**config.mk**
```make
export PLATFORM = ihp-sg13g2
export DESIGN_NAME = button_debouncer
export DESIGN_NICKNAME = d
export VERILOG_FILES = /design/src/rtl/button_debouncer.sv
export SDC_FILE = /design/constraint.sdc
export NUM_CORES = 1
export LEC_CHECK = 0
export BUFFER_PORTS_ARGS = -buffer_cell sg13g2_buf_4
export CAP_MARGIN = 0
export CORE_UTILIZATION = 50
export CTS_BUF_LIST = sg13g2_buf_8
export CTS_CLUSTER_SIZE = 5
export DETAILED_ROUTE_END_ITERATION = 6
export PLACE_DENSITY_LB_ADDON = 0.08
export SYNTH_ARGS = -nofsm -noshare
export SYNTH_HDL_FRONTEND = slang
export SYNTH_SLANG_ARGS = --single-unit
```
**constraint.sdc**
```tcl
create_clock -name CLK -period 2.05 [get_ports CLK]
set_input_delay 0.1025 -clock CLK [delete_from_list [all_inputs] [get_ports CLK]]
set_output_delay 0.1025 -clock CLK [all_outputs]
set_load 0.005 [all_outputs]
```
**src/rtl/button_debouncer.sv**
```systemverilog
// button_debouncer
// Conditions raw push-buttons for the operand/opcode latch stage. Each channel
// has a 2-flop synchroniser, a stability counter that accepts a level change
// only after DEBOUNCE_CYCLES consecutive differing samples, and a one-cycle
// pulse on every accepted press.
//
// Ports:
//   CLK            system clock, rising edge
//   RESET          asynchronous active-high reset, clears every flop
//   BUTTONS_RAW    raw asynchronous button pins, 1 = pressed
//   BUTTONS_LEVEL  debounced, registered button level
//   BUTTONS_PULSE  registered one-cycle pulse on each accepted press
//
// Build option:
//   DEBOUNCE_BYPASS_EN  when defined, removes the counters; LEVEL follows the
//                       synchronised input directly. Meant for fast simulation.
module button_debouncer #(
  parameter int unsigned N_BUTTONS       = 3,
  parameter int unsigned DEBOUNCE_CYCLES = 1000000,
  parameter int unsigned CNT_WIDTH       = 20
) (
  input  logic                 CLK,
  input  logic                 RESET,
  input  logic [N_BUTTONS-1:0] BUTTONS_RAW,
  output logic [N_BUTTONS-1:0] BUTTONS_LEVEL,
  output logic [N_BUTTONS-1:0] BUTTONS_PULSE
);

  logic [N_BUTTONS-1:0] sync1;
  logic [N_BUTTONS-1:0] sync2;

  // 2-flop synchroniser for the asynchronous pins
  always_ff @(posedge CLK or posedge RESET) begin
    if (RESET) begin
      sync1 <= '0;
      sync2 <= '0;
    end else begin
      sync1 <= BUTTONS_RAW;
      sync2 <= sync1;
    end
  end

`ifdef DEBOUNCE_BYPASS_EN

  // Bypass: level tracks the synchronised input, pulse on its rising edge
  always_ff @(posedge CLK or posedge RESET) begin
    if (RESET) begin
      BUTTONS_LEVEL <= '0;
      BUTTONS_PULSE <= '0;
    end else begin
      BUTTONS_LEVEL <= sync2;
      BUTTONS_PULSE <= sync2 & ~BUTTONS_LEVEL;
    end
  end

`else

  localparam logic [CNT_WIDTH-1:0] CNT_MAX = CNT_WIDTH'(DEBOUNCE_CYCLES - 1);

  for (genvar i = 0; i < N_BUTTONS; i++) begin : g_chan
    logic [CNT_WIDTH-1:0] cnt;
    logic                 level_q;
    logic                 pulse_q;

    // Stability counter: any sample equal to the current level restarts the
    // count, so bounce never reaches the terminal count. The counter is
    // cleared at the terminal count and never wraps.
    always_ff @(posedge CLK or posedge RESET) begin
      if (RESET) begin
        cnt     <= '0;
        level_q <= 1'b0;
        pulse_q <= 1'b0;
      end else begin
        pulse_q <= 1'b0;
        if (sync2[i] == level_q) begin
          cnt <= '0;
        end else if (cnt == CNT_MAX) begin
          level_q <= sync2[i];
          cnt     <= '0;
          // Only an accepted 0->1 change pulses; release accepts silently
          pulse_q <= sync2[i];
        end else begin
          cnt <= cnt + 1'b1;
        end
      end
    end

    assign BUTTONS_LEVEL[i] = level_q;
    assign BUTTONS_PULSE[i] = pulse_q;
  end

`endif

endmodule

```
**ihp-sg13g2_excerpts/config.mk**
```make
# Excerpt of ihp-sg13g2/config.mk
# The design's config.mk overrides what is set with ?=.
export DONT_USE_CELLS += \
sg13g2_lgcp_1 \
sg13g2_sighold \
sg13g2_slgcp_1 \
sg13g2_dfrbp_2
export CORE_MARGIN ?= 17.5
export PLACE_DENSITY ?= 0.65
export MIN_ROUTING_LAYER    ?= Metal2
export MAX_ROUTING_LAYER    ?= Metal5
```
**ihp-sg13g2_excerpts/tech.lef**
```lef
# Excerpt of ihp-sg13g2/lef/sg13g2_tech.lef
LAYER Metal1
  TYPE ROUTING ;
  DIRECTION HORIZONTAL ;
  PITCH 0.42 ;
  WIDTH 0.16 ;
END Metal1
LAYER Metal2
  TYPE ROUTING ;
  DIRECTION VERTICAL ;
  PITCH 0.48 ;
  WIDTH 0.20 ;
END Metal2
LAYER Metal3
  TYPE ROUTING ;
  DIRECTION HORIZONTAL ;
  PITCH 0.42 ;
  WIDTH 0.20 ;
END Metal3
LAYER Metal4
  TYPE ROUTING ;
  DIRECTION VERTICAL ;
  PITCH 0.48 ;
  WIDTH 0.20 ;
END Metal4
LAYER Metal5
  TYPE ROUTING ;
  DIRECTION HORIZONTAL ;
  PITCH 0.42 ;
  WIDTH 0.20 ;
END Metal5
# Excerpt of ihp-sg13g2/lef/sg13g2_stdcell.lef
SITE CoreSite
  CLASS CORE ;
  SIZE 0.48 BY 3.78 ;
END CoreSite
```
**ihp-sg13g2_excerpts/setRC.tcl**
```tcl
# Excerpt of ihp-sg13g2/setRC.tcl
# Resistance in kohm and capacitance in pF, per um of wire. Final timing uses extracted values instead.
set_layer_rc -layer Metal2 -resistance 2.53519E-03 -capacitance 1.69121E-04
set_layer_rc -layer Metal3 -resistance 1.54329E-03 -capacitance 1.82832E-04
set_layer_rc -layer Metal4 -resistance 6.31424E-04 -capacitance 1.66454E-04
set_layer_rc -layer Metal5 -resistance 6.84051E-04 -capacitance 8.57431E-05
set_wire_rc -signal -resistance 2.07259E-03 -capacitance 1.73072E-04
set_wire_rc -clock -resistance 2.48603E-03 -capacitance 1.44812E-04
```
**ihp-sg13g2_excerpts/cells.lib**
```liberty
/* An excerpt, not the whole library; the values are those that the flow read. It holds, for a
   selection of cell families, the type with the most total area after synthesis of the first run.
   Some cells of the worst setup path after layout of the first run are included. Delay tables are
   given for some arcs of that path. Further tables are examples, with their first few index points
   only. Other cells, attributes and tables are omitted. */
/* ihp-sg13g2/lib/sg13g2_stdcell_typ_1p20V_25C.lib */
library (sg13g2_stdcell_typ_1p20V_25C) {
  delay_model : table_lookup;
  capacitive_load_unit (1,pf);
  leakage_power_unit : "1pW";
  time_unit : "1ns";
  voltage_unit : "1V";
  nom_temperature : 25;
  nom_voltage : 1.2;
  operating_conditions (sg13g2_stdcell_typ_1p20V_25C) {
    process : 1;
    temperature : 25;
    voltage : 1.2;
  }
  lu_table_template (TIMING_DELAY_7x7ds1) {
    variable_1 : input_net_transition;
    variable_2 : total_output_net_capacitance;
  }
  power_lut_template (passive_POWER_7x1ds1) {
    variable_1 : input_transition_time;
  }
  cell (sg13g2_buf_1) {
    area : 7.2576;
    pin (X) {
      direction : "output";
      function : "A";
      timing () {
        related_pin : "A";
        timing_sense : positive_unate;
        timing_type : combinational;
        cell_fall (TIMING_DELAY_7x7ds1) {
          index_1 ("0.0186, 0.0966, 0.174, 0.3294, 0.6408, 1.263, 2.5074");
          index_2 ("0.001, 0.0234, 0.039, 0.0648, 0.108, 0.18, 0.3");
          values ( \
            "0.0526983, 0.107891, 0.142774, 0.200168, 0.296146, 0.455843, 0.722237", \
            "0.0854813, 0.142136, 0.177085, 0.234525, 0.330515, 0.491617, 0.756459", \
            "0.105421, 0.163464, 0.198522, 0.256115, 0.352066, 0.511884, 0.778005", \
            "0.132725, 0.194589, 0.229552, 0.287209, 0.383192, 0.54323, 0.809102", \
            "0.16867, 0.237272, 0.27227, 0.32979, 0.425438, 0.585066, 0.851331", \
            "0.212305, 0.292907, 0.329177, 0.387075, 0.482603, 0.641712, 0.908017", \
            "0.262584, 0.362418, 0.402889, 0.463657, 0.559591, 0.719389, 0.985341" \
          );
        }
      }
    }
    pin (A) {
      direction : "input";
      capacitance : 0.00226339;
    }
  }
  cell (sg13g2_dfrbpq_1) {
    area : 48.9888;
    cell_leakage_power : 510.516;
    pin (Q) {
      direction : "output";
      function : "IQ";
    }
    pin (CLK) {
      direction : "input";
      capacitance : 0.00276968;
      internal_power () {
        rise_power (passive_POWER_7x1ds1) {
          index_1 ("0.0186, 0.0966, 0.174");
          values ( \
            "0.0110468, 0.0106605, 0.0106869" \
          );
        }
      }
    }
    pin (D) {
      direction : "input";
      capacitance : 0.00141962;
    }
    pin (RESET_B) {
      direction : "input";
      capacitance : 0.00508666;
    }
    ff (IQ,IQN) {
      clear : "RESET_B'";
      clocked_on : "CLK";
      next_state : "D";
    }
  }
  cell (sg13g2_nand4_1) {
    area : 10.8864;
    pin (Y) {
      direction : "output";
      function : "!(A*B*C*D)";
      timing () {
        related_pin : "A";
        timing_sense : negative_unate;
        timing_type : combinational;
        cell_fall (TIMING_DELAY_7x7ds1) {
          index_1 ("0.0186, 0.0966, 0.174, 0.3294, 0.6408, 1.263, 2.5074");
          index_2 ("0.001, 0.0234, 0.039, 0.0648, 0.108, 0.18, 0.3");
          values ( \
            "0.0571422, 0.23621, 0.358715, 0.560983, 0.899797, 1.46363, 2.40448", \
            "0.0832838, 0.269501, 0.392465, 0.595222, 0.934148, 1.49842, 2.43911", \
            "0.101703, 0.302745, 0.426483, 0.629321, 0.968394, 1.53301, 2.47339", \
            "0.128065, 0.362824, 0.492718, 0.69756, 1.03638, 1.60097, 2.54196", \
            "0.166688, 0.458366, 0.607765, 0.829731, 1.17673, 1.74079, 2.68016", \
            "0.222943, 0.598115, 0.783269, 1.04512, 1.43144, 2.02012, 2.9652", \
            "0.306275, 0.798252, 1.03454, 1.36326, 1.83016, 2.50546, 3.51282" \
          );
        }
      }
    }
    pin (A) {
      direction : "input";
      capacitance : 0.00287103;
    }
    pin (B) {
      direction : "input";
      capacitance : 0.00301034;
    }
    pin (C) {
      direction : "input";
      capacitance : 0.00302907;
    }
    pin (D) {
      direction : "input";
      capacitance : 0.00299934;
    }
  }
  cell (sg13g2_nor2_1) {
    area : 7.2576;
    cell_leakage_power : 82.9235;
    pin (Y) {
      direction : "output";
      function : "!(A+B)";
    }
    pin (A) {
      direction : "input";
      capacitance : 0.00304068;
    }
    pin (B) {
      direction : "input";
      capacitance : 0.00291906;
    }
  }
  cell (sg13g2_or3_1) {
    area : 12.7008;
    cell_leakage_power : 121.923;
    pin (X) {
      direction : "output";
      function : "(A+B+C)";
    }
    pin (A) {
      direction : "input";
      capacitance : 0.00259423;
    }
    pin (B) {
      direction : "input";
      capacitance : 0.00252763;
    }
    pin (C) {
      direction : "input";
      capacitance : 0.00240308;
    }
  }
  cell (sg13g2_or4_1) {
    area : 14.5152;
    pin (X) {
      direction : "output";
      function : "(A+B+C+D)";
      timing () {
        related_pin : "A";
        timing_sense : positive_unate;
        timing_type : combinational;
        cell_fall (TIMING_DELAY_7x7ds1) {
          index_1 ("0.0186, 0.0966, 0.174, 0.3294, 0.6408, 1.263, 2.5074");
          index_2 ("0.001, 0.0234, 0.039, 0.0648, 0.108, 0.18, 0.3");
          values ( \
            "0.186325, 0.273292, 0.314355, 0.376627, 0.47518, 0.635858, 0.90263", \
            "0.21251, 0.299456, 0.341238, 0.403, 0.501472, 0.662333, 0.928837", \
            "0.231399, 0.318971, 0.360401, 0.422785, 0.520952, 0.681753, 0.948369", \
            "0.259576, 0.349301, 0.391453, 0.454151, 0.552887, 0.713769, 0.980452", \
            "0.297874, 0.392412, 0.436033, 0.500334, 0.599201, 0.760749, 1.0277", \
            "0.342544, 0.448359, 0.494647, 0.560988, 0.661532, 0.823234, 1.09098", \
            "0.390952, 0.517973, 0.570618, 0.642783, 0.748923, 0.912335, 1.18113" \
          );
        }
      }
    }
    pin (A) {
      direction : "input";
      capacitance : 0.00258785;
    }
    pin (B) {
      direction : "input";
      capacitance : 0.00249715;
    }
    pin (C) {
      direction : "input";
      capacitance : 0.00246439;
    }
    pin (D) {
      direction : "input";
      capacitance : 0.00238229;
    }
  }
  cell (sg13g2_xnor2_1) {
    area : 14.5152;
    cell_leakage_power : 194.767;
    pin (Y) {
      direction : "output";
      function : "!(A^B)";
    }
    pin (A) {
      direction : "input";
      capacitance : 0.00562179;
    }
    pin (B) {
      direction : "input";
      capacitance : 0.00508831;
    }
  }
}
```
### Word-level counts from Yosys, hierarchy flattened

Index checks and enable logic that the tools add are counted.

| operators by class | value |
|---|---|
| $mul | 0 |
| div/mod/pow operators | 0 |
| mux-type cells | 12 |
| $lt $le $gt $ge | 0 |
| shift-type cells | 0 |
| reduce and logical (&&, ||, !) cells | 3 |
| eq/ne operators | 6 |
| add/sub/neg operators | 3 |
| bitwise operators | 3 |

Operator list:

| operator | number |
|---|---|
| $mux 20 | 6 |
| $add 20x1->20 const B | 3 |
| $eq 20x20->1 const B | 3 |
| $mux 1 | 6 |
| $reduce_and 2->1 | 3 |
| $eq 1x1->1 | 3 |
| $not 1->1 | 3 |

| word-level totals | value |
|---|---|
| output and inout port bits | 6 |
| word-level logic and storage cells | 38 |
| input port bits | 5 |
| RAM bits | 0 |
| bits in read-only memories | 0 |
| latch bits | 0 |
| memories kept | 0 |
| bits in registers | 72 |

### Depth between registers and ports, before layout

Gate-level depths: netlist of the first run.

| logic depth | value |
|---|---|
| word-level depth | 3 |
| gate-level depth with buffers | 6 |
| gate-level depth less buffers | 4 |

### Worst setup path after synthesis of the first run

No wires, ideal clock.

| timing path | value |
|---|---|
| path type | reg2reg |
| from | reg g_chan[1].cnt[1] |
| to | reg g_chan[1].level_q |
| stages on the path, launching flop included | 6 |
| period minus slack after synthesis | 1229 ps |
| setup time | 122 ps |
| arrival | 1107 ps |
| path buffers | 1 |
| slack | 821 ps |
| required time | 1928 ps |
| path through | dfrbpq_1 > and4_1 > buf_8 > nand3_1 > nor4_2 > mux2_1 |

| between the ends | value |
|---|---|
| longest elaborated chain between the ends | 2 |

Ends and longest elaborated chain:

| what | RTL line | source |
|---|---|---|
| start, declared | 61 | `logic [CNT_WIDTH-1:0] cnt;` |
| start signal, assigned | 83 | `cnt <= cnt + 1'b1;` |
| $eq 20x20->1 | 77 | `end else if (cnt == CNT_MAX) begin` |
| $reduce_and 2->1 (no source line) | n/a |  |
| end signal, assigned | 78 | `level_q <= sync2[i];` |
| end, declared | 62 | `logic level_q;` |

Every way passes these cells.
A chain may end at the register's enable or synchronous reset.

### Worst setup path after layout of the first run

| timing path | value |
|---|---|
| from | reg g_chan[0].cnt[0] |
| to | reg g_chan[0].cnt[19] |

| between the ends | value |
|---|---|
| longest elaborated chain between the ends | 3 |
| elaborated cells on any way between the ends | 4 |
| those cells by class | add/sub: 1; eq/ne: 1; mux: 2 |

Ends and longest elaborated chain:

| what | RTL line | source |
|---|---|---|
| start, declared | 61 |  |
| start signal, assigned | 83 |  |
| $add 20x1->20 / $eq 20x20->1 (equally long branches) | 83, 77 |  |
| $mux 20 * | 77 |  |
| $mux 20 * | 75 | `if (sync2[i] == level_q) begin` |

Every way passes the cells marked *; elsewhere a longest branch is shown, timed or not.

### Cells and area after synthesis of the first run, for the excerpt's cell types

Instances and area:

| library cell | number | total area (µm²) |
|---|---|---|
| dfrbpq_1 | 72 | 3527.2 |
| xnor2_1 | 28 | 406.4 |
| nor2_1 | 42 | 304.8 |
| or3_1 | 17 | 215.9 |
| nand4_1 | 19 | 206.8 |
| buf_1 | 18 | 130.6 |
| or4_1 | 5 | 72.6 |
| other types (21) | 158 | 1584.0 |
| total | 359 | 6448.4 |

### Cell delays on the worst setup path of the routed design of the first run

Loads are pin plus wire capacitance. Wire resistance can move a delay away from a plain table lookup.

| start of the path | value |
|---|---|
| path type | reg2reg |
| clock arrival at the launching flip-flop | 0.2200 ns |

Arc by arc:

| library cell | arc | edge in and out | wire delay to the input (ns) | input slew (ns) | output load (pF) | arc delay (ns) | output arrival (ns) |
|---|---|---|---|---|---|---|---|
| dfrbpq_1 | CLK to Q | rise to rise | 0.0000 | 0.0265 | 0.0230 | 0.2241 | 0.4441 |
| nand4_1 | A to Y | rise to fall | 0.0001 | 0.0997 | 0.0271 | 0.2998 | 0.7441 |
| or4_1 | A to X | fall to fall | 0.0003 | 0.3186 | 0.0154 | 0.3150 | 1.0594 |
| buf_1 | A to X | fall to fall | 0.0001 | 0.0845 | 0.0302 | 0.1517 | 1.2112 |
| or3_1 | B to X | fall to fall | 0.0003 | 0.0993 | 0.0034 | 0.1649 | 1.3764 |
| a221oi_1 | B2 to Y | fall to rise | 0.0000 | 0.0351 | 0.0023 | 0.1250 | 1.5014 |

| end of the path | value |
|---|---|
| arrival | 1.5014 ns |
| required time | 2.1329 ns |
| slack | 0.6314 ns |

==> qor.csv, run 1 <==
stage;metric;value;unit
timing;final setup vio count;0;
timing;worst setup margin;0.631;ns
final_layout;Non-Filler Instances;397;
floorplanning;# rows;29;
setup_path;R2R depth;5;
floorplanning;Die X;149;microns
timing;Hold WS;0.193;ns
final_layout;Final Util;56.9;%
setup_path;CP max-delay cell;or4_1;
detailed_routing;Vias;2598;
setup_path;r2r setup slk;0.63;ns
setup_path;CP Launch Type;flip-flop;
power_and_ir_drop;Tot Pwr;2.98;mW
detailed_routing;final wirelength;8710;microns
global_route;GR Util All Layers;5.92;%
synthesis;ys flop type;dfrbpq_1;
hold_path;min-delay src;sync1[2]$_DFF_PP0_;
synthesis;Ys Warns;1;
place;DP Area;6580;sq um
final_layout;Final Instance Area;7070;sq um
setup_path;CP endpoint kind;flip-flop;
flow_run;maxcap violations;0;
setup_path;r2r startpoint;g_chan[0].cnt[0]$_DFF_PP0_;
final_layout;Nets;396;
hold_path;Hold Path Stages;0;
clock_network;CTS Buf Count;17;
detailed_routing;TritonRoute pass-1 iters;4;
place;Placer Congestion;0.452;
setup_path;WS Path Type;reg2reg;
timing;Worst Tran Pin Value;0.360;ns
setup_path;Worst Path Arrival;1.50;ns
setup_path;worst path required time;2.13;ns
timing;Max Slew Vio Count;0;
global_route;GRT overflow;0;
power_and_ir_drop;Worst VDD drop;0.00445;V
detailed_routing;antenna-violating nets left;0;
place;Buffers on Ports;10;
clock_network;CTS Buffer Depth;2;
timing;clock skew;0.00412;ns
final_layout;antenna cells;0;
floorplanning;# IOs;11;
clock_network;clock root buffer master;buf_8;
final_layout;share of cells above drive strength 1;7.56;%
floorplanning;core footprint;12400;sq um
synthesis;Netlist Area Pre-Place;6450;sq um
power_and_ir_drop;pwr/cell area;421;nW/um^2
outcome;violated checks;fanout limit;
hold_path;min-delay worst type;reg2reg;
detailed_routing;DRC errors left;0;
timing;setup tns final;0;ns
place;Worst Setup Slack post-DPL;0.637;ns
detailed_routing;WL per Instance;21.9;microns
synthesis;synthesized area per cell;18.0;sq um
detailed_routing;Iteration-0 DRC Markers;160;
global_route;largest net degree at the start of global routing;17;
global_route;vias in the first global route;2664;
power_and_ir_drop;leakage;368;nW
setup_path;CP peak stage delay;0.32;ns
place;dpl hpwl;6210;microns
floorplanning;Tapcells;0;
clock_network;CTS tree;done;
floorplanning;die height;149;microns
floorplanning;Die ar.;22100;sq um
clock_network;CTS H-tree lvls;4;
synthesis;post-synthesis cell type count;28;
synthesis;register area share after synthesis;54.7;%
final_layout;synth-to-layout area growth;9.65;%
place;Placed Cells incl. Taps;369;
clock_network;clock sink count;72;
setup_path;cell chain of the critical path;nand4_1 -> or4_1 -> buf_1 -> or3_1 -> a221oi_1;
clock_network;number of post-CTS setup repair buffers;0;
timing;hold violation count in the final report;0;
final_layout;# fillers;663;
setup_path;Reg2Reg Capture Point;g_chan[0].cnt[19]$_DFF_PP0_;
timing;crit share post-route;69.2;%
timing;unrepaired setup endpoints after global routing;false;
outcome;status;finished, violations left;
global_route;first-pass GRT wire length;15100;microns
clock_network;clk slew on worst S/H paths;0.03;ns
synthesis;Gate Count Post-Synth;359;
global_route;antenna violations before repair;0;
timing;Slew HR;85.6;%
timing;max-fanout violation count;1;
timing;FMAX;0.705;GHz
floorplanning;Initial Util;51.9;%
clock_network;worst-skew pair later-pin latency;0.22;ns
detailed_routing;Vias/cell;6.54;
synthesis;flops & latches, synth;72;
hold_path;Hold Path End;sync2[2]$_DFF_PP0_;
timing;min Tclk post-route;1.42;ns
setup_path;top fanout value on the critical path;8;
synthesis;Net Count, Synth;364;
## layout by cell type (no fill, tap or decap), drive strengths merged
cell          n
o21ai        18
or3          17
dfrbpq       72
nor2         42
nor4         17
xor2         11
or4           5
mux2          3
nand3        13
nand2        17
nor2b         1
dlygate4sd3   3
a221oi       12
nand4        19
nor3         14
buf          47
a21oi         6
xnor2        28
or2           3
and2          3
nand3b        2
and4          5
inv          27
nand2b       10
and3          2
## repair_timing
action,4_1_cts,5_1_grt
gates resized for setup,0,0
hold buffers,3,0
hold endpoints to repair,3,0
## power breakdown
part | switching [mW] | internal, mW
clock | 0.374 | 0.614
sequential | 0.0117 | 1.92
combinational | 0.0354 | 0.0212
## cell families (layout without fill, tap and decap cells)
logic type | count (synthesis) | after routing | synth area share (%)
AOI/OAI and AO/OA | 36 | 36 | 6.08
xor gates and xnor gates | 39 | 39 | 8.78
buffers and inverters | 39 | 77 | 4.14
DFF | 72 | 72 | 54.7
muxes | 3 | 3 | 0.844
and+or+nand+nor | 170 | 170 | 25.5
## routing by layer
metal | wire length (microns) | GRT usage (%) | part of all wire, % | vias to the layer above
Metal5 | 11 | 0 | 0.13 | -
Metal2 | 4740 | 14.9 | 54 | 1168
Metal3 | 3840 | 9.36 | 44 | 34
Metal4 | 128 | 0 | 1.5 | 3
Metal1 | - | - | - | 1393
## sequential cells by signal, summed over array words and instances (netlist names)
signal and flops:
g_chan.cnt 60, g_chan.level_q 3, g_chan.pulse_q 3, sync1 3, sync2 3
## worst max-delay path by stage
stage	startpoint	endpoint	depth (start not counted)
2_1_floorplan	RESET	g_chan[0].cnt[0]$_DFF_PP0_	1
3_3_place_gp	g_chan[0].cnt[0]$_DFF_PP0_	g_chan[0].cnt[17]$_DFF_PP0_	5
3_5_place_dp	g_chan[0].cnt[0]$_DFF_PP0_	g_chan[0].cnt[16]$_DFF_PP0_	5
4_1_cts	g_chan[0].cnt[0]$_DFF_PP0_	g_chan[0].cnt[16]$_DFF_PP0_	5
5_1_grt	g_chan[0].cnt[0]$_DFF_PP0_	g_chan[0].cnt[16]$_DFF_PP0_	5
6_report	g_chan[0].cnt[0]$_DFF_PP0_	g_chan[0].cnt[19]$_DFF_PP0_	5
## critical path, delay by kind of cell, from the launching register on
kind	cells	cell delay [ns]
AND/OR/NAND/NOR	3	0.78
AO/OA/AOI/OAI	1	0.12
flip-flops	1	0.22
buffers and inverters	1	0.15
## Yosys cell counts, drive strengths merged, types with 5 or more instances
library cell  number  area (sq um)
and4               5          72.6
xor2              11           160
nor3              14           127
nand2b            10          90.7
nand4             19           207
nand2             17           123
nor4              17           196
buf               20           163
inv               19           103
xnor2             28           406
dfrbpq            72          3530
or3               17           216
nor2              42           305
o21ai             18           163
or4                5          72.6
a221oi            12           174
nand3             13           118
a21oi              6          54.4
## layout make-up
type                            count  area [sq um]  area share (%)
Clock buffer                       17           401            5.67
Clock inverter                      8          43.5           0.616
Inverter                           19           103            1.46
Multi-Input combinational cell    248          2650            37.5
Sequential cell                    72          3530            49.9
Timing Repair Buffer               33           341            4.82
Power figures use the tool's default switching activity.
==> inputs of run 2 (changes only) <==
clock period = 1.16 ns   (was 2.05 ns; I/O delays follow)
==> qor.csv, run 2 (synthesized netlist as in run 1, its figures left out) <==
stage;metric;value;unit
setup_path;critical path depth;4;
final_layout;Nets;458;
setup_path;r2r setup slk;0.04;ns
clock_network;CTS Buffer Depth;2;
flow_run;maxcap violations;0;
setup_path;Reg2Reg Capture Point;g_chan[2].cnt[17]$_DFF_PP0_;
clock_network;clock sink count;72;
place;Placer Congestion;0.436;
place;Buffers on Ports;10;
setup_path;crit-path leading delay family;simple AND/OR/NAND/NOR gates;
detailed_routing;Vias/cell;6.10;
power_and_ir_drop;Worst VDD drop;0.00830;V
clock_network;clock root buffer master;buf_8;
hold_path;min-delay worst type;in2async;
detailed_routing;antenna-violating nets left;0;
timing;FMAX;0.890;GHz
place;DP Area;6970;sq um
timing;setup tns final;0;ns
final_layout;antenna cells;0;
setup_path;Worst Path Arrival;1.20;ns
clock_network;worst-skew pair later-pin latency;0.23;ns
place;Placed Cells incl. Taps;419;
timing;min Tclk post-route;1.12;ns
timing;Max Slew Vio Count;0;
setup_path;CP Launch Type;flip-flop;
floorplanning;Die ar.;22100;sq um
place;Worst Setup Slack post-DPL;0.0267;ns
global_route;largest net degree at the start of global routing;17;
final_layout;Final Util;62.1;%
setup_path;CP endpoint kind;flip-flop;
setup_path;R2R depth;4;
detailed_routing;DRC errors left;0;
timing;clock skew;0.0110;ns
floorplanning;core footprint;12400;sq um
floorplanning;die height;149;microns
detailed_routing;final wirelength;9960;microns
floorplanning;Tapcells;0;
final_layout;max reg flops;60;
setup_path;r2r startpoint;g_chan[2].cnt[14]$_DFF_PP0_;
detailed_routing;TritonRoute pass-1 iters;4;
detailed_routing;Iteration-0 DRC Markers;193;
timing;unrepaired setup endpoints after global routing;true;
timing;Slew HR;91.5;%
timing;Worst Tran Pin Value;0.213;ns
timing;final setup vio count;0;
setup_path;critical path launch point;g_chan[2].cnt[14]$_DFF_PP0_;
floorplanning;# rows;29;
floorplanning;Initial Util;51.9;%
clock_network;CTS Buf Count;17;
timing;crit share post-route;96.9;%
final_layout;most frequent cells in the layout;66 x buf_1, 63 x dfrbpq_1, 41 x nor2_1;
global_route;first-pass GRT wire length;16800;microns
final_layout;Final Instance Area;7710;sq um
timing;max-fanout violation count;1;
detailed_routing;WL per Instance;21.4;microns
setup_path;CP Capture Point;g_chan[2].cnt[17]$_DFF_PP0_;
floorplanning;# IOs;11;
clock_network;clk slew on worst S/H paths;0.03;ns
setup_path;worst path required time;1.24;ns
outcome;violated checks;fanout limit;
setup_path;CP max-delay cell;or4_1;
setup_path;CP peak stage delay;0.30;ns
global_route;antenna violations before repair;0;
power_and_ir_drop;pwr/cell area;690;nW/um^2
final_layout;Top reg by flops;g_chan.cnt;
setup_path;cell chain of the critical path;nand4_1 -> or4_1 -> or3_1 -> a221oi_1;
final_layout;synth-to-layout area growth;19.6;%
global_route;vias in the first global route;2882;
detailed_routing;Vias;2836;
setup_path;crit path buf inv count;0;
timing;worst setup margin;0.0361;ns
clock_network;CTS H-tree lvls;4;
timing;hold violation count in the final report;0;
global_route;GRT overflow;0;
power_and_ir_drop;leakage;336;nW
setup_path;top fanout value on the critical path;6;
setup_path;WS Path Type;reg2reg;
final_layout;share of cells above drive strength 1;14.0;%
global_route;GR Util All Layers;6.54;%
outcome;status;finished, violations left;
final_layout;most common cell after layout, fill and taps aside;buf_1;
clock_network;CTS tree;done;
floorplanning;Die X;149;microns
final_layout;Non-Filler Instances;465;
place;dpl hpwl;7230;microns
run 2: cell count changes in the layout (fill, tap and decap cells not counted), moves of 3 or more:
cell / previous run / this run
buf_1: 19 / 66
buf_8: 17 / 20
inv_1: 27 / 32
nor4_1: 16 / 12
dfrbpq_1: 72 / 63
buf_2: 1 / 12
nor4_2: 1 / 5
dfrbpq_2: 0 / 9
run 2: metal layers:
metal   global-route usage [%]  wire length, microns  vias up
Metal1                       -                     -     1523
Metal5                       0                     0        -
Metal3                    10.1                  4260       41
Metal2                    16.8                  5530     1272
Metal4                       0                   168        0
run 2: area by class of cell:
cell class / instances / area, sq um
clock buffers: 17 / 401
inverters: 19 / 105
multi-input cells: 248 / 2720
fillers: 616 / 4700
flip-flops and latches: 72 / 3540
repair buffers: 95 / 867
clock inverters: 14 / 76.2
run 2: timing repair:
item | 4_1_cts | 5_1_grt
pin swaps | 1 | 18
hold endpoints to repair | 3 | 0
hold buffers | 3 | 0
setup endpoints to repair | 1 | 29
setup buffers | 0 | 12
gates resized for setup | 1 | 24
run 2: worst register-to-register path, stage delays in order (launching register included):
cell and delay, ns:
dfrbpq_1 0.23, nand4_1 0.14, or4_1 0.30, or3_1 0.16, a221oi_1 0.15
run 2: metrics by stage:
step / hold WS [ns] / power [mW]
after floorplan: 0.0902 / 3.50
after global placement: 0.150 / 3.56
after detailed placement: 0.150 / 3.56
after CTS: 0.115 / 5.37
after global routing: 0.102 / 5.49
final: 0.107 / 5.32
run 2: worst min-delay path by stage:
stage | from | end | slack (ns) | cells past startpoint
2_1_floorplan | BUTTONS_RAW[0] | sync1[0]$_DFF_PP0_ | 0.09 | 0
3_3_place_gp | BUTTONS_RAW[0] | sync1[0]$_DFF_PP0_ | 0.15 | 1
3_5_place_dp | BUTTONS_RAW[1] | sync1[1]$_DFF_PP0_ | 0.15 | 1
4_1_cts | RESET | g_chan[1].cnt[10]$_DFF_PP0_ | 0.11 | 2
5_1_grt | RESET | g_chan[1].cnt[0]$_DFF_PP0_ | 0.10 | 2
6_report | RESET | g_chan[1].cnt[8]$_DFF_PP0_ | 0.11 | 2
run 2: power by group:
part | switching [mW] | internal [mW] | total (mW)
combinational | 0.0788 | 0.0489 | 0.128
sequential | 0.0115 | 3.39 | 3.41
clock | 0.689 | 1.10 | 1.79
total | 0.779 | 4.54 | 5.32
==> inputs of run 3 (changes only) <==
CELL_PAD_IN_SITES_DETAIL_PLACEMENT = 1   (was unset)
CELL_PAD_IN_SITES_GLOBAL_PLACEMENT = 1   (was unset)
CORE_UTILIZATION = 46   (was 50)
==> qor.csv, run 3 (synthesized netlist as in run 1, its figures left out) <==
stage;metric;value;unit
timing;Slew HR;90.3;%
final_layout;most frequent cells in the layout;69 x buf_1, 55 x dfrbpq_1, 42 x nor2_1;
detailed_routing;WL per Instance;23.6;microns
clock_network;CTS tree;done;
detailed_routing;TritonRoute pass-1 iters;4;
clock_network;clock root buffer master;buf_8;
power_and_ir_drop;Worst VDD drop;0.0137;V
setup_path;CP endpoint kind;flip-flop;
setup_path;CP Launch Type;flip-flop;
global_route;vias in the first global route;3066;
global_route;antenna violations before repair;0;
timing;max-fanout violation count;1;
floorplanning;Initial Util;48.2;%
global_route;largest net degree at the start of global routing;17;
place;Placer Congestion;0.448;
floorplanning;# rows;30;
setup_path;WS Path Type;reg2reg;
final_layout;Top reg by flops;g_chan.cnt;
detailed_routing;Metal3 routed WL;4380;microns
timing;FMAX;0.887;GHz
detailed_routing;DRC errors left;0;
setup_path;top fanout value on the critical path;8;
detailed_routing;Vias/cell;6.04;
setup_path;CP peak stage delay;0.27;ns
place;Buffers on Ports;10;
final_layout;synth-to-layout area growth;20.7;%
global_route;first-pass GRT wire length;18300;microns
detailed_routing;Vias;2820;
timing;crit share post-route;97.2;%
clock_network;clock sink count;72;
setup_path;worst path required time;1.24;ns
detailed_routing;final wirelength;11000;microns
floorplanning;Die ar.;23500;sq um
clock_network;CTS H-tree lvls;4;
final_layout;Nets;459;
timing;clock skew;0.00452;ns
final_layout;# fillers;854;
clock_network;CTS Buf Count;17;
setup_path;crit-path leading delay family;simple AND/OR/NAND/NOR gates;
flow_run;maxcap violations;0;
timing;worst setup margin;0.0326;ns
timing;Hold WS;0.114;ns
detailed_routing;wl on Metal2;6540;microns
timing;hold violation count in the final report;0;
clock_network;clk slew on worst S/H paths;0.03;ns
clock_network;CTS Buffer Depth;2;
outcome;violated checks;fanout limit;
timing;Max Slew Vio Count;0;
final_layout;most common cell after layout, fill and taps aside;buf_1;
timing;min Tclk post-route;1.13;ns
outcome;status;finished, violations left;
floorplanning;core footprint;13400;sq um
place;dpl hpwl;7920;microns
detailed_routing;antenna-violating nets left;0;
timing;unrepaired setup endpoints after global routing;true;
global_route;GRT overflow;0;
power_and_ir_drop;pwr/cell area;688;nW/um^2
clock_network;worst-skew pair later-pin latency;0.23;ns
setup_path;crit path buf inv count;1;
floorplanning;# IOs;11;
power_and_ir_drop;leakage;348;nW
hold_path;min-delay worst type;in2async;
setup_path;Worst Path Arrival;1.21;ns
final_layout;share of cells above drive strength 1;15.0;%
timing;Worst Tran Pin Value;0.243;ns
setup_path;CP max-delay cell;or4_1;
setup_path;cell chain of the critical path;nand4_1 -> or4_1 -> buf_8 -> or3_1 -> a221oi_1;
floorplanning;Die X;153;microns
global_route;GR Util All Layers;6.66;%
final_layout;max reg flops;60;
final_layout;sequential cell area;3560;sq um
timing;final setup vio count;0;
power_and_ir_drop;Tot Pwr;5.35;mW
floorplanning;die height;153;microns
floorplanning;Tapcells;0;
final_layout;area occupied by multi-input gates;2750;sq um
detailed_routing;Iteration-0 DRC Markers;108;
final_layout;antenna cells;0;
final_layout;Final Util;58.1;%
detailed_routing;Metal4 routed WL;98;microns
place;Worst Setup Slack post-DPL;-0.0158;ns
-- run 3: path summary, 6_finish.rpt --
kind	from	to	slack, ns	cells after the start
max reg2reg	g_chan[0].cnt[8]$_DFF_PP0_	g_chan[0].cnt[18]$_DFF_PP0_	0.03	5
max	g_chan[0].cnt[8]$_DFF_PP0_	g_chan[0].cnt[18]$_DFF_PP0_	0.03	5
max in group asynchronous	RESET	g_chan[1].pulse_q$_DFF_PP0_	0.64	4
min reg2reg	sync1[0]$_DFF_PP0_	sync2[0]$_DFF_PP0_	0.19	0
min in group CLK	sync1[0]$_DFF_PP0_	sync2[0]$_DFF_PP0_	0.19	0
min	RESET	g_chan[2].cnt[1]$_DFF_PP0_	0.11	2
-- run 3: metrics by stage --
stage | TNS, ns | std cells | area (sq um)
3_3_place_gp | 0 | 420 | 7010
6_report | 0 | 467 | 7780
5_1_grt | -0.247 | 467 | 7780
4_1_cts | 0 | 456 | 7550
2_1_floorplan | -0.00592 | 359 | 6460
3_5_place_dp | -0.0359 | 420 | 7010
-- run 3: worst reg2reg max path, stage delays in order, from the launching register on --
cell,delay [ns]
dfrbpq_2,0.20
nand4_1,0.15
or4_1,0.27
buf_8,0.10
or3_1,0.14
a221oi_1,0.12
-- run 3: area by class of cell --
| class | count | area share [%] |
|---|---|---|
| timing repair buffer | 96 | 11.4 |
| clock buffer | 17 | 5.15 |
| sequential | 72 | 45.7 |
| clock inverter | 15 | 1.05 |
| inverter | 19 | 1.35 |
| multi-input combinational | 248 | 35.3 |
-- run 3: metal layers --
layer	up-vias	track usage, %	share of wire [%]
Metal1	1526	-	-
Metal2	1268	18.1	59
Metal3	26	9.58	40
Metal4	0	0	0.89
Metal5	-	0	0
-- run 3: repair_timing --
| item | 4_1_cts | 5_1_grt |
|---|---|---|
| setup endpoints to repair | 4 | 29 |
| endpoints found under the hold margin | 3 | 0 |
| setup buffers | 1 | 11 |
| hold buffers | 3 | 0 |
| gates resized for setup | 0 | 27 |
| pin swaps | 3 | 21 |
| gates cloned | 0 | 0 |
-- run 3: power breakdown --
part / total (mW) / switching [mW] / internal [mW]
combinational: 0.134 / 0.0806 / 0.0531
clock: 1.81 / 0.704 / 1.10
sequential: 3.41 / 0.0120 / 3.40
total: 5.35 / 0.797 / 4.55
